[config.mk]
export PLATFORM = asap7
export DESIGN_NAME = hsv_mode_sequencer
export DESIGN_NICKNAME = d
export VERILOG_FILES = /design/src/rtl/hsv_pkg.sv /design/src/rtl/hsv_step_calc.sv /design/src/rtl/hsv_mode_sequencer.sv
export SDC_FILE = /design/constraint.sdc
export NUM_CORES = 1
export LEC_CHECK = 0
export ABC_AREA = 1
export ABC_CLOCK_PERIOD_IN_PS = 220
export BUFFER_PORTS_ARGS = -buffer_cell BUFx2_ASAP7_75t_R
export CAP_MARGIN = 20
export CORE_ASPECT_RATIO = 0.5
export CORE_MARGIN = 1
export CORE_UTILIZATION = 35
export CORNER = BC
export DETAILED_ROUTE_END_ITERATION = 12
export HOLD_SLACK_MARGIN = 15.0
export PLACE_DENSITY = 0.66
export SYNTH_ARGS = -nofsm -noshare
export SYNTH_HDL_FRONTEND = slang
export SYNTH_SLANG_ARGS = --single-unit
export TNS_END_PERCENT = 50
[constraint.sdc]
# times in ps, capacitances in fF
create_clock -name clk -period 220 [get_ports clk]
set_input_delay 11 -clock clk [delete_from_list [all_inputs] [get_ports clk]]
set_output_delay 11 -clock clk [all_outputs]
set_load 0.5 [all_outputs]
[src/rtl/hsv_pkg.sv]
// Shared constants, mode encodings, FSM state type and triple struct
// for the HSV mode sequencer.
package hsv_pkg;

    localparam int HUE_MAX   = 359;
    localparam int HUE_MOD   = 360;
    localparam int HUE_STEP  = 60;
    localparam int PCT_MAX   = 100;
    localparam int HUE_FIXED = 120;
    localparam int PASTEL    = 50;

    // Update rules selected by sost; codes 7..15 leave the triple unchanged.
    localparam logic [3:0] MODE_HUE_FIX = 4'd0;
    localparam logic [3:0] MODE_ROTATE  = 4'd1;
    localparam logic [3:0] MODE_HUE_INC = 4'd2;
    localparam logic [3:0] MODE_EXT_HUE = 4'd3;
    localparam logic [3:0] MODE_EXT_VAL = 4'd4;
    localparam logic [3:0] MODE_EXT_SAT = 4'd5;
    localparam logic [3:0] MODE_PASTEL  = 4'd6;

    typedef enum logic [1:0] {
        IDLE  = 2'd0,
        COUNT = 2'd1,
        APPLY = 2'd2,
        SEND  = 2'd3
    } state_t;

    typedef struct packed {
        logic [8:0] hue;
        logic [6:0] sat;
        logic [6:0] val;
    } hsv_t;

    // Saturating clamp of a 7-bit percentage input to 0..100.
    function automatic logic [6:0] clamp_pct(input logic [6:0] x);
        return (x > 7'(PCT_MAX)) ? 7'(PCT_MAX) : x;
    endfunction

endpackage

[src/rtl/hsv_step_calc.sv]
// Combinational next-triple calculation: applies the rule selected by the
// latched mode to the current triple, including hue wrap and input clamps.
module hsv_step_calc
    import hsv_pkg::*;
(
    input  logic [3:0] mode_q,
    input  logic [8:0] hue,
    input  logic [6:0] sat,
    input  logic [6:0] val,
    input  logic [8:0] h_in,
    input  logic [6:0] s_in,
    input  logic [6:0] v_in,
    output hsv_t       nxt
);

    // 10-bit sums so the wrap compare sees the carry past 511 never needed,
    // but values 360..419 are representable before subtraction.
    logic [9:0] hue_rot;
    logic [9:0] hue_inc;

    // Select the new triple; unlisted fields hold their current value.
    always_comb begin
        hue_rot = {1'b0, hue} + 10'(HUE_STEP);
        hue_inc = {1'b0, hue} + 10'd1;
        nxt.hue = hue;
        nxt.sat = sat;
        nxt.val = val;
        case (mode_q)
            MODE_HUE_FIX: nxt.hue = 9'(HUE_FIXED);
            MODE_ROTATE:  nxt.hue = (hue_rot >= 10'(HUE_MOD)) ? 9'(hue_rot - 10'(HUE_MOD))
                                                              : hue_rot[8:0];
            MODE_HUE_INC: nxt.hue = (hue_inc >= 10'(HUE_MOD)) ? 9'd0 : hue_inc[8:0];
            MODE_EXT_HUE: nxt.hue = (h_in > 9'(HUE_MAX)) ? 9'(HUE_MAX) : h_in;
            MODE_EXT_VAL: nxt.val = clamp_pct(v_in);
            MODE_EXT_SAT: nxt.sat = clamp_pct(s_in);
            MODE_PASTEL: begin
                nxt.sat = 7'(PASTEL);
                nxt.val = 7'(PASTEL);
            end
            default: ;
        endcase
    end

endmodule

[src/rtl/hsv_mode_sequencer.sv]
// Mode sequencer: holds the HSV triple, updates it on a fixed step period or
// immediately on a mode change, and offers each new triple downstream through
// a valid/ready handshake. The step counter only runs while waiting in COUNT,
// so a stalled converter stretches the period instead of dropping updates.
module hsv_mode_sequencer
    import hsv_pkg::*;
#(
    parameter int STEP_CYCLES = 10000000,
    parameter int HUE_INIT    = 120,
    parameter int PCT_INIT    = 100
) (
    input  logic       clk,
    input  logic       reset,
    input  logic [3:0] sost,
    input  logic [8:0] h_in,
    input  logic [6:0] s_in,
    input  logic [6:0] v_in,
    output logic [8:0] hue,
    output logic [6:0] sat,
    output logic [6:0] val,
    output logic       hsv_valid,
    input  logic       hsv_ready,
    output logic       mode_ack
);

    localparam int              CNT_W    = $clog2(STEP_CYCLES);
    localparam logic [CNT_W-1:0] CNT_LAST = CNT_W'(STEP_CYCLES - 1);

    state_t           state, state_nxt;
    logic [CNT_W-1:0] step_cnt, step_cnt_nxt;
    logic [3:0]       mode_q, mode_q_nxt;
    logic             mode_chg, mode_chg_nxt;
    logic             hsv_valid_nxt;
    logic             mode_ack_nxt;
    hsv_t             calc;

    hsv_step_calc u_calc (
        .mode_q (mode_q),
        .hue    (hue),
        .sat    (sat),
        .val    (val),
        .h_in   (h_in),
        .s_in   (s_in),
        .v_in   (v_in),
        .nxt    (calc)
    );

    // Next-state logic; a mode change takes priority over the period expiry.
    always_comb begin
        state_nxt    = state;
        step_cnt_nxt = step_cnt;
        mode_q_nxt   = mode_q;
        mode_chg_nxt = mode_chg;
        case (state)
            IDLE: state_nxt = APPLY;
            COUNT: begin
                if (sost != mode_q) begin
                    mode_q_nxt   = sost;
                    mode_chg_nxt = 1'b1;
                    step_cnt_nxt = '0;
                    state_nxt    = APPLY;
                end else if (step_cnt == CNT_LAST) begin
                    step_cnt_nxt = '0;
                    state_nxt    = APPLY;
                end else begin
                    step_cnt_nxt = step_cnt + CNT_W'(1);
                end
            end
            APPLY: begin
                mode_chg_nxt = 1'b0;
                state_nxt    = SEND;
            end
            SEND: begin
                if (hsv_valid && hsv_ready) begin
                    step_cnt_nxt = '0;
                    state_nxt    = COUNT;
                end
            end
            default: state_nxt = IDLE;
        endcase
        // Outputs are registered from the next state so they line up with it.
        hsv_valid_nxt = (state_nxt == SEND);
        mode_ack_nxt  = (state_nxt == APPLY) && mode_chg_nxt;
    end

    // State, counter, mode latch and handshake/ack registers.
    always_ff @(posedge clk or posedge reset) begin
        if (reset) begin
            state     <= IDLE;
            step_cnt  <= '0;
            mode_q    <= MODE_HUE_FIX;
            mode_chg  <= 1'b0;
            hsv_valid <= 1'b0;
            mode_ack  <= 1'b0;
        end else begin
            state     <= state_nxt;
            step_cnt  <= step_cnt_nxt;
            mode_q    <= mode_q_nxt;
            mode_chg  <= mode_chg_nxt;
            hsv_valid <= hsv_valid_nxt;
            mode_ack  <= mode_ack_nxt;
        end
    end

    // Triple registers change only in APPLY, so they are stable through SEND.
    always_ff @(posedge clk or posedge reset) begin
        if (reset) begin
            hue <= 9'(HUE_INIT);
            sat <= 7'(PCT_INIT);
            val <= 7'(PCT_INIT);
        end else if (state == APPLY) begin
            hue <= calc.hue;
            sat <= calc.sat;
            val <= calc.val;
        end
    end

endmodule

==> metrics.yaml, run 1 <==
synth_most_common_cell: "INVx1"
critPathBufInv: 3
final_hold_viol_count: 0
worstMarginPinSlew_ps: 62.7
drt_iter0_drc: 56
ctsRootBufferMaster: "BUFx4"
worst-setup-path-type: "flop to flop"
clk_pin_slew_worst_paths_ps: 24
rows: 33
ys_ff_latch: 56
power_leakage_nw: 40.2
crit_slowest_cell: "DFFASRHQNx1"
ys_top_cells_by_area: "DFFASRHQNx1 36%, NAND2x1 7.3%, NOR2x1 7.3%"
drive_gt1_frac: 0.383
synth_flop_cell: "DFFASRHQNx1"
pre_cts_slack_ps: -2.01
pwr-share-clk: 0.100
synth_cell_types: 44
fp.dieW_um: 20.3
setup_tns_ps: 0
drt-vias-per-instance: 6.16
syn_avg_cell_area_um2: 0.131
tritoncts: "built"
yosysWarnings: 1
ys_seq_area_frac: 0.362
grt_max_degree: 25
swShare: 0.441
die_h_um: 11.2
ctsHtreeMaxLevel: 2
hpwl_um: 878
totalWireLength_mm: 1.17
diodes: 0
dr.pass1.iters: 4
place.gp.congestion: 0.559
maxCapViolations: 0
synth_async_sr_flop_share: 1.00
max_freq_mhz: 4640
vias: 4572
crit_path_start_kind: "flop"
arrival_ps: 247
intPower_w: 0.00114
slew_headroom: 0.804
initial_utilization: 0.361
drc: 0
track_usage: 0.0651
globalRoute.totalOverflow: 0
cts_inserted_buffers: 5
worstPathMaxFanout: 7
portBuffers: 54
grt_pass1_wl_mm: 1.94
cpPeakStageDelay_ps: 66
syn_inst: 448
outcome: "complete, no violations"
first_global_vias: 4564
slew_viol_final: 0
endpoint_kind: "flop"
crit_family: "flip-flops"
power.density_nw_per_um2: 26900
seqPwrFrac: 0.266
rsz0062_at_grt: "yes"
wire_per_inst_um: 1.58
cts_buffer_depth: 2
power_frac_comb: 0.634
synth_common_cells: "76 x INVx1, 56 x DFFASRHQNx1, 49 x NAND2x1, 49 x NOR2x1, 28 x AOI21x1"
finalSetupViolCount: 0
die_area_um2: 226
core_um2: 163
yosysTopAreaCellShare: 0.362
cts_sinks: 56
synth_top_cell_by_area: "DFFASRHQNx1"
fin_ws_ps: 4.47
nets: 706
path_cells: "INVx4, BUFx4f, XOR2x2, AOI21x1, NAND2x1, NAND2x1, AOI21x1, BUFx6f, NAND2x1, AOI21x1"
clk_latency_ps: 46
switchingPower_w: 0.000901
required_ps: 252
post_dp_cell_area_um2: 67.9
drt.antenna.violating_nets: 0
syn-cell-area_um2: 58.6
synthToLayoutAreaGrowth_pct: 29.8
hold_path_class: "primary input to flop"
ios: 55
ir_worst_vdd_mv: 6.15
fin_area_um2: 76.1
min_period_ps: 216
finalCritPeriodShare: 0.980
fin_skew_ps: 4.03
[metal layers]
| layer | routed length [µm] | global-route usage |
|---|---|---|
| M5 | 48 | 0.0198 |
| M4 | 73 | 0.0128 |
| M7 | 0 | 0 |
| M3 | 618 | 0.147 |
| M2 | 430 | 0.134 |
| M6 | 2 | 0 |
[layout make-up]
class,count,area [µm²]
sequential,56,21.2
inverter,84,3.83
tie,56,2.45
tap,66,1.92
clock buffer,6,0.685
multi-input combinational,292,32.0
clock inverter,1,0.102
fill,820,86.5
timing repair buffer,181,13.9
[per-stage QoR]
stage | hold WS [ps] | utilization | power, W | instances
final | 15.1 | 0.468 | 0.00205 | 742
after global routing | 15.8 | 0.468 | 0.00213 | 742
after CTS | 15.2 | 0.464 | 0.00203 | 738
after detailed placement | 26.6 | 0.418 | 0.00172 | 639
after global placement | 26.6 | 0.418 | 0.00172 | 639
after floorplan | 12.8 | - | 0.00150 | 503
[power by group through the flow]
stage	Clock [W]	Combinational (W)	Sequential (W)
floorplan	0	0.000957	0.000543
global route	0.000217	0.00136	0.000551
CTS	0.000208	0.00127	0.000548
global placement	0	0.00116	0.000559
finish	0.000204	0.00130	0.000545
detailed placement	0	0.00116	0.000560
[timing repair]
item	CTS	global route
hold endpoints to repair	77	1
pin swaps	1	3
endpoints found under the setup margin	7	7
resized for setup	0	4
hold buffers	89	1
setup buffers	3	3
[logic make-up (layout without fill, tap and decap cells)]
logic type             after synthesis  after routing  synth area share
XOR/XNOR                            15             15            0.0415
other                                1             56          0.000746
AND/OR/NAND/NOR                    177            177             0.307
buffers and inverters               99            272            0.0952
AO/OA/AOI/OAI                      100            100             0.194
flip-flops                          56             56             0.362
[registers in the layout, summed over array words and instances, names as in the netlist]
register   count
state          2
hue            9
val            7
mode_q         4
mode_chg       1
mode_ack       1
step_cnt      24
hsv_valid      1
sat            7
[cells in the final DEF (no fill, tap or decap), drive strengths merged]
cell type and n:
AO31 1, AO32 6, AOI211 2, XOR2 10, NOR2 49, INV 85, NOR3 7, AND3 24
NAND3 8, XNOR2 5, OR5 2, OR2 2, AOI21 28, OR4 7, OR3 3, OAI21 25
DFFASRHQN 56, AND5 1, OA22 1, AO21 22, AOI22 5, AND2 20, AND4 3, OA211 1
OAI22 1, TIEHI 56, NAND2 51, OA21 7, AO22 1, BUF 187
[worst min-delay path, stage by stage]
cell,delay [ps]
BUFx2,11
BUFx2,13
AND2x2,13
AO21x1,14
AOI21x1,7
AOI21x1,7
[worst paths after layout]
kind,start,to,slack (ps),cells past startpoint
setup / recovery,hue[4],hue[6],4,10
hold / removal,h_in[4],hue[4],15,6
setup reg to reg,hue[4],hue[6],4,10
hold reg to reg,sat[4],sat[4],39,1
max in group asynchronous,reset,hue[6],153,6
min in group asynchronous,reset,sat[3],19,6
Note: power is estimated with default switching activity, not from simulation.
==> inputs of run 2 (changes only) <==
--- a/config.mk
+++ b/config.mk
@@ -5,7 +5,6 @@
 export SDC_FILE = /design/constraint.sdc
 export NUM_CORES = 1
 export LEC_CHECK = 0
-export ABC_AREA = 1
 export ABC_CLOCK_PERIOD_IN_PS = 220
 export BUFFER_PORTS_ARGS = -buffer_cell BUFx2_ASAP7_75t_R
 export CAP_MARGIN = 20
@@ -15,7 +14,7 @@
 export CORNER = BC
 export DETAILED_ROUTE_END_ITERATION = 12
 export HOLD_SLACK_MARGIN = 15.0
-export PLACE_DENSITY = 0.66
+export PLACE_DENSITY = 0.67
 export SYNTH_ARGS = -nofsm -noshare
 export SYNTH_HDL_FRONTEND = slang
 export SYNTH_SLANG_ARGS = --single-unit
==> run 2 against run 1 <==
Net effect:
- largest power group unchanged
- worst hold slack lost 3.2 ps
- total power shrank 13%
- the run now ends with setup timing unresolved
- critical endpoint is now step_cnt[14]
- sequential share of layout area grew 2.8 points
==> metrics.yaml, run 2 <==
maxCapViolations: 0  # unchanged
first_global_vias: 4230  # was 4,564
tritoncts: "built"  # unchanged
track_usage: 0.0702  # was 0.0651
layout_commonest_cell: "BUFx2"  # unchanged
synth_flop_cell: "DFFASRHQNx1"  # unchanged
worstReg2RegStart: "step_cnt[0]"  # was hue[4]
final_hold_viol_count: 0  # unchanged
worst-setup-path-type: "flop to flop"  # unchanged
postLayoutCoreUtil: 0.485  # was 0.468
synth_cell_types: 32  # was 44
syn_avg_cell_area_um2: 0.137  # was 0.131 µm²
slew_viol_final: 0  # unchanged
totalWireLength_mm: 1.13  # was 1.17 mm
arrival_ps: 257  # was 247 ps
fin_area_um2: 69.1  # was 76.1 µm²
synth_comb_area_leader: "simple AND/OR/NAND/NOR gates"  # unchanged
die_h_um: 10.5  # was 11.2 µm
fp.dieW_um: 19.1  # was 20.3 µm
diodes: 0  # unchanged
seqPwrFrac: 0.302  # was 0.266
yosys.area_share.simple: 0.256  # was 0.307
hold_path_class: "primary input to async pin"  # was primary input to flop
drc: 0  # unchanged
post_dp_cell_area_um2: 61.7  # was 67.9 µm²
reg2reg_to: "step_cnt[14]"  # was hue[6]
yosysWarnings: 1  # unchanged
hpwl_um: 805  # was 878 µm
min_period_ps: 224  # was 216 ps
ctsRootBufferMaster: "BUFx4"  # unchanged
ios: 55  # unchanged
wl_m4_um: 69  # was 73 µm
max_freq_mhz: 4450  # was 4640 MHz
worstPathMaxFanout: 5  # was 7
outcome: "finished with violations"  # was complete, no violations
largest_reg_flops: 24  # unchanged
fin_ws_ps: -4.49  # was 4.47 ps
ys_seq_area_frac: 0.417  # was 0.362
setup_tns_ps: -16.1  # was 0 ps
syn-cell-area_um2: 50.9  # was 58.6 µm²
pwr-share-clk: 0.104  # was 0.100
initial_utilization: 0.357  # was 0.361
synth_most_common_cell: "DFFASRHQNx1"  # was INVx1
drt_iter0_drc: 100  # was 56
synth_async_sr_flop_share: 1.00  # unchanged
intPower_w: 0.00108  # was 0.00114 W
crit_path_start_kind: "flop"  # unchanged
cts_sinks: 56  # unchanged
cts_buffer_depth: 2  # unchanged
die_area_um2: 201  # was 226 µm²
endpoint_kind: "flop"  # unchanged
drt.antenna.violating_nets: 0  # unchanged
switchingPower_w: 0.000697  # was 0.000901 W
finalSetupViolCount: 8  # was 0
ys_ff_latch: 56  # unchanged
synthAdderAreaFrac: 0  # unchanged
reg_top3: "step_cnt x24, hue x9"  # unchanged
yosys.area_share.xor_xnor: 0.0630  # was 0.0415
clk_latency_ps: 46  # about the same
portBuffers: 54  # unchanged
route.m3.wl_um: 585  # was 618 µm
m2_length_um: 417  # was 430 µm
violations: "setup timing"
core_um2: 142  # was 163 µm²
drive_gt1_frac: 0.461  # was 0.383
ys_top_cells_by_area: "DFFASRHQNx1 42%, OA21x2 4.8%, AO21x1 4.3%"  # was DFFASRHQNx1 36%, NAND2x1 7.3%, NOR2x1 7.3%
wire_per_inst_um: 1.69  # was 1.58 µm
yosysTopAreaCellShare: 0.417  # was 0.362
power.density_nw_per_um2: 25800  # was 26,900 nW/µm²
nets: 633  # was 706
final_cell_mix: "135 x BUFx2, 56 x DFFASRHQNx1, 56 x TIEHIx1"  # was 144 x BUFx2, 75 x INVx1, 56 x DFFASRHQNx1, 56 x TIEHIx1, 49 x NAND2x1
vias: 4407  # was 4,572
fin_skew_ps: 4.03  # about the same
grt_pass1_wl_mm: 1.87  # was 1.94 mm
cts_inserted_buffers: 5  # unchanged
drt-vias-per-instance: 6.63  # was 6.16
finalCritPeriodShare: 1.02  # was 0.980
r2r_cells: 6  # was 10
synth_compound_area_frac: 0.199  # was 0.194
synthToLayoutAreaGrowth_pct: 35.8  # was 29.8%
place.gp.congestion: 0.590  # was 0.559
worstMarginPinSlew_ps: 117  # was 62.7 ps
synth_top_cell_by_area: "DFFASRHQNx1"  # unchanged
slew_headroom: 0.635  # was 0.804
required_ps: 253  # was 252 ps
ctsHtreeMaxLevel: 2  # unchanged
top_register: "step_cnt"  # unchanged
globalRoute.totalOverflow: 0  # unchanged
power_leakage_nw: 39.3  # was 40.2 nW
clk_pin_slew_worst_paths_ps: 24  # about the same
rows: 31  # was 33
synth_common_cells: "56 x DFFASRHQNx1, 46 x INVx1, 25 x AO21x1"  # was 76 x INVx1, 56 x DFFASRHQNx1, 49 x NAND2x1, 49 x NOR2x1, 28 x AOI21x1
syn_inst: 371  # was 448
rsz0062_at_grt: "yes"  # unchanged
swShare: 0.391  # was 0.441
ir_worst_vdd_mv: 5.30  # was 6.15 mV
ff2ff_setup_slack_ps: -4  # was 4 ps
grt_max_degree: 57  # was 25
power_frac_comb: 0.594  # was 0.634
p_total_w: 0.00178  # was 0.00205 W
dr.pass1.iters: 4  # unchanged
## run 2: changes by cell type in the layout (fill, tap and decap cells not counted), sizes merged, moves of 17 or more
| cell | previous run | this run |
|---|---|---|
| OR3 | 3 | 25 |
| NOR2 | 49 | 13 |
| INV | 85 | 48 |
| NAND2 | 51 | 17 |
| OA21 | 7 | 24 |
| AOI21 | 28 | 7 |
## run 2: worst max-delay path by stage
stage	startpoint	end	slack, ps
6_report	step_cnt[0]	step_cnt[14]	-4
2_1_floorplan	step_cnt[0]	step_cnt[14]	-8
3_5_place_dp	step_cnt[6]	step_cnt[23]	2
3_3_place_gp	step_cnt[6]	step_cnt[23]	3
4_1_cts	step_cnt[0]	step_cnt[18]	-0.9
5_1_grt	step_cnt[0]	step_cnt[17]	-8
## run 2: per-stage QoR
stage / setup WS (ps) / cells / hold slack [ps]
final: -4.49 / 665 / 11.8
after floorplan: -8.30 / 426 / 12.9
after CTS: -0.931 / 659 / 15.1
after global routing: -8.09 / 665 / 15.3
after detailed placement: 1.70 / 568 / 28.2
after global placement: 2.80 / 568 / 27.9
## run 2: cell families after synthesis
group / Yosys count
simple gates: 139
buf+inv: 62
compound gates: 93
flops: 56
xor+xnor: 20
other cells: 1
## run 2: repair_timing
item | in CTS | in global routing
endpoints found under the setup margin | 5 | 21
resized for setup | 0 | 3
hold buffers | 81 | 0
pin swaps | 0 | 10
setup buffers | 3 | 6
hold endpoints to repair | 86 | 0
## run 2: cell type report
class | count | area (µm²)
tie cells | 56 | 2.45
repair buffers | 186 | 14.5
flip-flops and latches | 56 | 21.2
inverters | 46 | 2.01
well taps | 62 | 1.81
clock inverters | 2 | 0.146
fillers | 712 | 73.3
multi-input cells | 252 | 26.5
clock buffers | 5 | 0.510
## run 2: power groups by stage
stage / Combinational (W) / Clock (W) / Sequential [W]
finish: 0.00106 / 0.000185 / 0.000538
global placement: 0.000960 / 0 / 0.000547
CTS: 0.00104 / 0.000189 / 0.000538
detailed placement: 0.000962 / 0 / 0.000549
global route: 0.00111 / 0.000198 / 0.000545
floorplan: 0.000717 / 0 / 0.000541
## run 2: routing by layer
| layer | up-vias | part of all wire | GRT usage |
|---|---|---|---|
| M1 | 1701 | - | - |
| M2 | 2438 | 0.37 | 0.150 |
| M3 | 209 | 0.52 | 0.153 |
| M4 | 59 | 0.061 | 0.0133 |
| M5 | 0 | 0.048 | 0.0237 |
| M6 | 0 | 0 | 0 |
| M7 | - | 0 | 0 |
## run 2: worst max-delay path, cell delays in order (launching register included)
cell,delay [ps]
DFFASRHQNx1,47
OR4x1,32
OR2x2,20
OR5x1,39
OR4x1,34
XOR2x2,26
AND2x4,13
==> inputs of run 3 (changes only) <==
--- a/config.mk
+++ b/config.mk
@@ -13,8 +13,9 @@
 export CORE_UTILIZATION = 35
 export CORNER = BC
 export DETAILED_ROUTE_END_ITERATION = 12
+export GPL_TIMING_DRIVEN = 0
 export HOLD_SLACK_MARGIN = 15.0
-export PLACE_DENSITY = 0.67
+export MAX_ROUTING_LAYER = M5
 export SYNTH_ARGS = -nofsm -noshare
 export SYNTH_HDL_FRONTEND = slang
 export SYNTH_SLANG_ARGS = --single-unit
==> run 3 against run 2 <==
Net effect:
- the run still ends with setup timing unresolved
- routed wire length up 2.1%
- core utilization decreased by 0.18 points
- sequential share of layout area grew 0.12 points
- cell area fell by 0.38%
- cell count is 0.90% lower
- sequential power shrank 1%
- clock-buffer cell count grew 2
- register-to-register slack worse by 7 ps
- maximum frequency fell by 2.8%
- clock skew fell by 0.79 ps
- via count shrank 2.1%
- clock power increased by 30%
- highest routed layer unchanged
==> metrics.yaml, run 3 (synthesized netlist as in run 2, its figures left out) <==
outcome: "finished with violations"  # unchanged
violations: "setup timing"  # unchanged
cpPeakStageDelay_ps: 53  # was 47 ps
ctsRootBufferMaster: "BUFx4"  # unchanged
reg2reg_to: "step_cnt[14]"  # unchanged
place.gp.congestion: 0.614  # was 0.590
dp_cells: 543  # was 568
n_fill_cell: 764  # was 712
wire_per_inst_um: 1.75  # was 1.69 µm
required_ps: 254  # was 253 ps
die_h_um: 10.5  # unchanged
ctsHtreeMaxLevel: 2  # unchanged
fin_ws_ps: -11.0  # was -4.49 ps
final_hold_viol_count: 0  # unchanged
crit_family: "simple AND/OR/NAND/NOR gates"  # unchanged
cts_inserted_buffers: 5  # unchanged
die_area_um2: 201  # unchanged
hpwl_um: 794  # was 805 µm
fin_skew_ps: 3.23  # was 4.03 ps
portBuffers: 54  # unchanged
hold_end: "mode_q[0]"
finalCritPeriodShare: 1.05  # was 1.02
seq_area_um2: 21.2  # unchanged
path_cells: "OR4x1, OR2x2, OR5x1, BUFx3, OR4x1, XOR2x2, AND2x4"  # was OR4x1, OR2x2, OR5x1, OR4x1, XOR2x2, AND2x4
reg_top3: "step_cnt x24, hue x9"  # unchanged
first_global_vias: 4082  # was 4,230
crit_path_start_kind: "flop"  # unchanged
slew_headroom: 0.690  # was 0.635
largest_reg_flops: 24  # unchanged
fin_area_um2: 68.8  # was 69.1 µm²
crit_slowest_cell: "DFFASRHQNx1"  # unchanged
cp.depth: 7  # was 6
ff2ff_setup_slack_ps: -11  # was -4 ps
drt_iter0_drc: 100  # unchanged
min_period_ps: 231  # was 224 ps
globalRoute.totalOverflow: 0  # unchanged
top_register: "step_cnt"  # unchanged
cts_sinks: 56  # unchanged
endpoint_kind: "flop"  # unchanged
totalWireLength_mm: 1.15  # was 1.13 mm
min_path_cells: 5
max_freq_mhz: 4330  # was 4450 MHz
critPathBufInv: 1  # was 0
arrival_ps: 265  # was 257 ps
maxCapViolations: 0  # unchanged
worstMarginPinSlew_ps: 99.2  # was 117 ps
grt_pass1_wl_mm: 1.88  # was 1.87 mm
fp.dieW_um: 19.1  # unchanged
grt_max_degree: 30  # was 57
crit_top_cell: "OR4x1"  # unchanged
ir_worst_vdd_mv: 6.70  # was 5.30 mV
worstPathMaxFanout: 5  # unchanged
nets: 626  # was 633
core_um2: 142  # unchanged
synthToLayoutAreaGrowth_pct: 35.3  # was 35.8%
wl_m4_um: 64  # was 69 µm
drc: 0  # unchanged
diodes: 0  # unchanged
layoutNonFillerInstCount: 659  # was 665
rows: 31  # unchanged
cts_buffer_depth: 2  # unchanged
initial_utilization: 0.357  # unchanged
power.density_nw_per_um2: 26300  # was 25,800 nW/µm²
hold_path_class: "primary input to flop"  # was primary input to async pin
m2_length_um: 448  # was 417 µm
drt.antenna.violating_nets: 0  # unchanged
layout_commonest_cell: "BUFx2"  # unchanged
power_leakage_nw: 38.3  # was 39.3 nW
finalSetupViolCount: 13  # was 8
tritoncts: "built"  # unchanged
multiInputGateArea_um2: 26.5  # about the same
r2r_cells: 7  # was 6
slew_viol_final: 0  # unchanged
track_usage: 0.0935  # was 0.0702
worst-setup-path-type: "flop to flop"  # unchanged
drt-vias-per-instance: 6.55  # was 6.63
ios: 55  # unchanged
dr.pass1.iters: 4  # unchanged
min_from: "sost[0]"
final_cell_mix: "150 x BUFx2, 56 x DFFASRHQNx1, 56 x TIEHIx1"  # was 135 x BUFx2, 56 x DFFASRHQNx1, 56 x TIEHIx1
route.m3.wl_um: 583  # was 585 µm
clk_latency_ps: 45  # was 46 ps
vias: 4316  # was 4,407
setup_tns_ps: -55.9  # was -16.1 ps
post_dp_cell_area_um2: 59.4  # was 61.7 µm²
worstReg2RegStart: "step_cnt[0]"  # unchanged
rsz0062_at_grt: "yes"  # unchanged
clk_pin_slew_worst_paths_ps: 23  # was 24 ps
drive_gt1_frac: 0.462  # was 0.461
==> run 3: changes by cell type in the layout (fill, tap and decap cells not counted), moves of 2 or more <==
cell    previous run  this run
INVx3              2         0
BUFx3             48        26
BUFx2            135       150
INVx2              0         3
BUFx6f             3         1
INVx1             46        43
==> run 3: what timing repair did <==
action	4_1_cts	5_1_grt
endpoints found under the hold margin	60	0
setup buffers	11	9
endpoints found under the setup margin	27	26
gates resized for setup	6	7
pin swaps	10	6
cloned	0	0
hold buffers	88	0
==> run 3: worst max path at each step <==
stage,end,startpoint
2_1_floorplan,step_cnt[14],step_cnt[0]
3_3_place_gp,step_cnt[14],step_cnt[0]
3_5_place_dp,step_cnt[14],step_cnt[0]
4_1_cts,step_cnt[14],step_cnt[0]
5_1_grt,step_cnt[14],step_cnt[0]
6_report,step_cnt[14],step_cnt[0]
==> run 3: final cells by class <==
type                            count  share of cell area
Buffer                             16              0.0199
Clock buffer                        7              0.0133
Clock inverter                      1             0.00148
Inverter                           46              0.0299
Multi-Input combinational cell    252               0.385
Sequential cell                    56               0.308
Tap cell                           62              0.0263
Tie cell                           56              0.0356
Timing Repair Buffer              163               0.180
==> run 3: through the flow <==
stage | hold slack [ps] | util | worst slack, ps | total power, W
2_1_floorplan | 12.9 | - | -8.30 | 0.00126
3_3_place_gp | 28.0 | 0.415 | -16.3 | 0.00145
3_5_place_dp | 28.5 | 0.417 | -16.9 | 0.00145
4_1_cts | 15.0 | 0.477 | -16.2 | 0.00178
5_1_grt | 15.2 | 0.484 | -16.8 | 0.00188
6_report | 16.8 | 0.484 | -11.0 | 0.00181
==> run 3: power by group <==
part | leakage (nW) | internal, W | switching, W
logic | 31.4 | 0.000536 | 0.000502
registers | 6.12 | 0.000460 | 0.0000708
clock network | 0.843 | 0.000110 | 0.000130
==> run 3: tightest hold or removal path, stage by stage <==
cell,delay [ps]
BUFx2,10
BUFx2,14
BUFx2,13
OA21x2,16
BUFx2,12
==> run 3: per-layer routing <==
layer | part of all wire | GRT usage
M4 | 0.056 | 0.0152
M7 | 0 | -
M6 | 0 | -
M3 | 0.51 | 0.153
M5 | 0.047 | 0.0239
M2 | 0.39 | 0.156
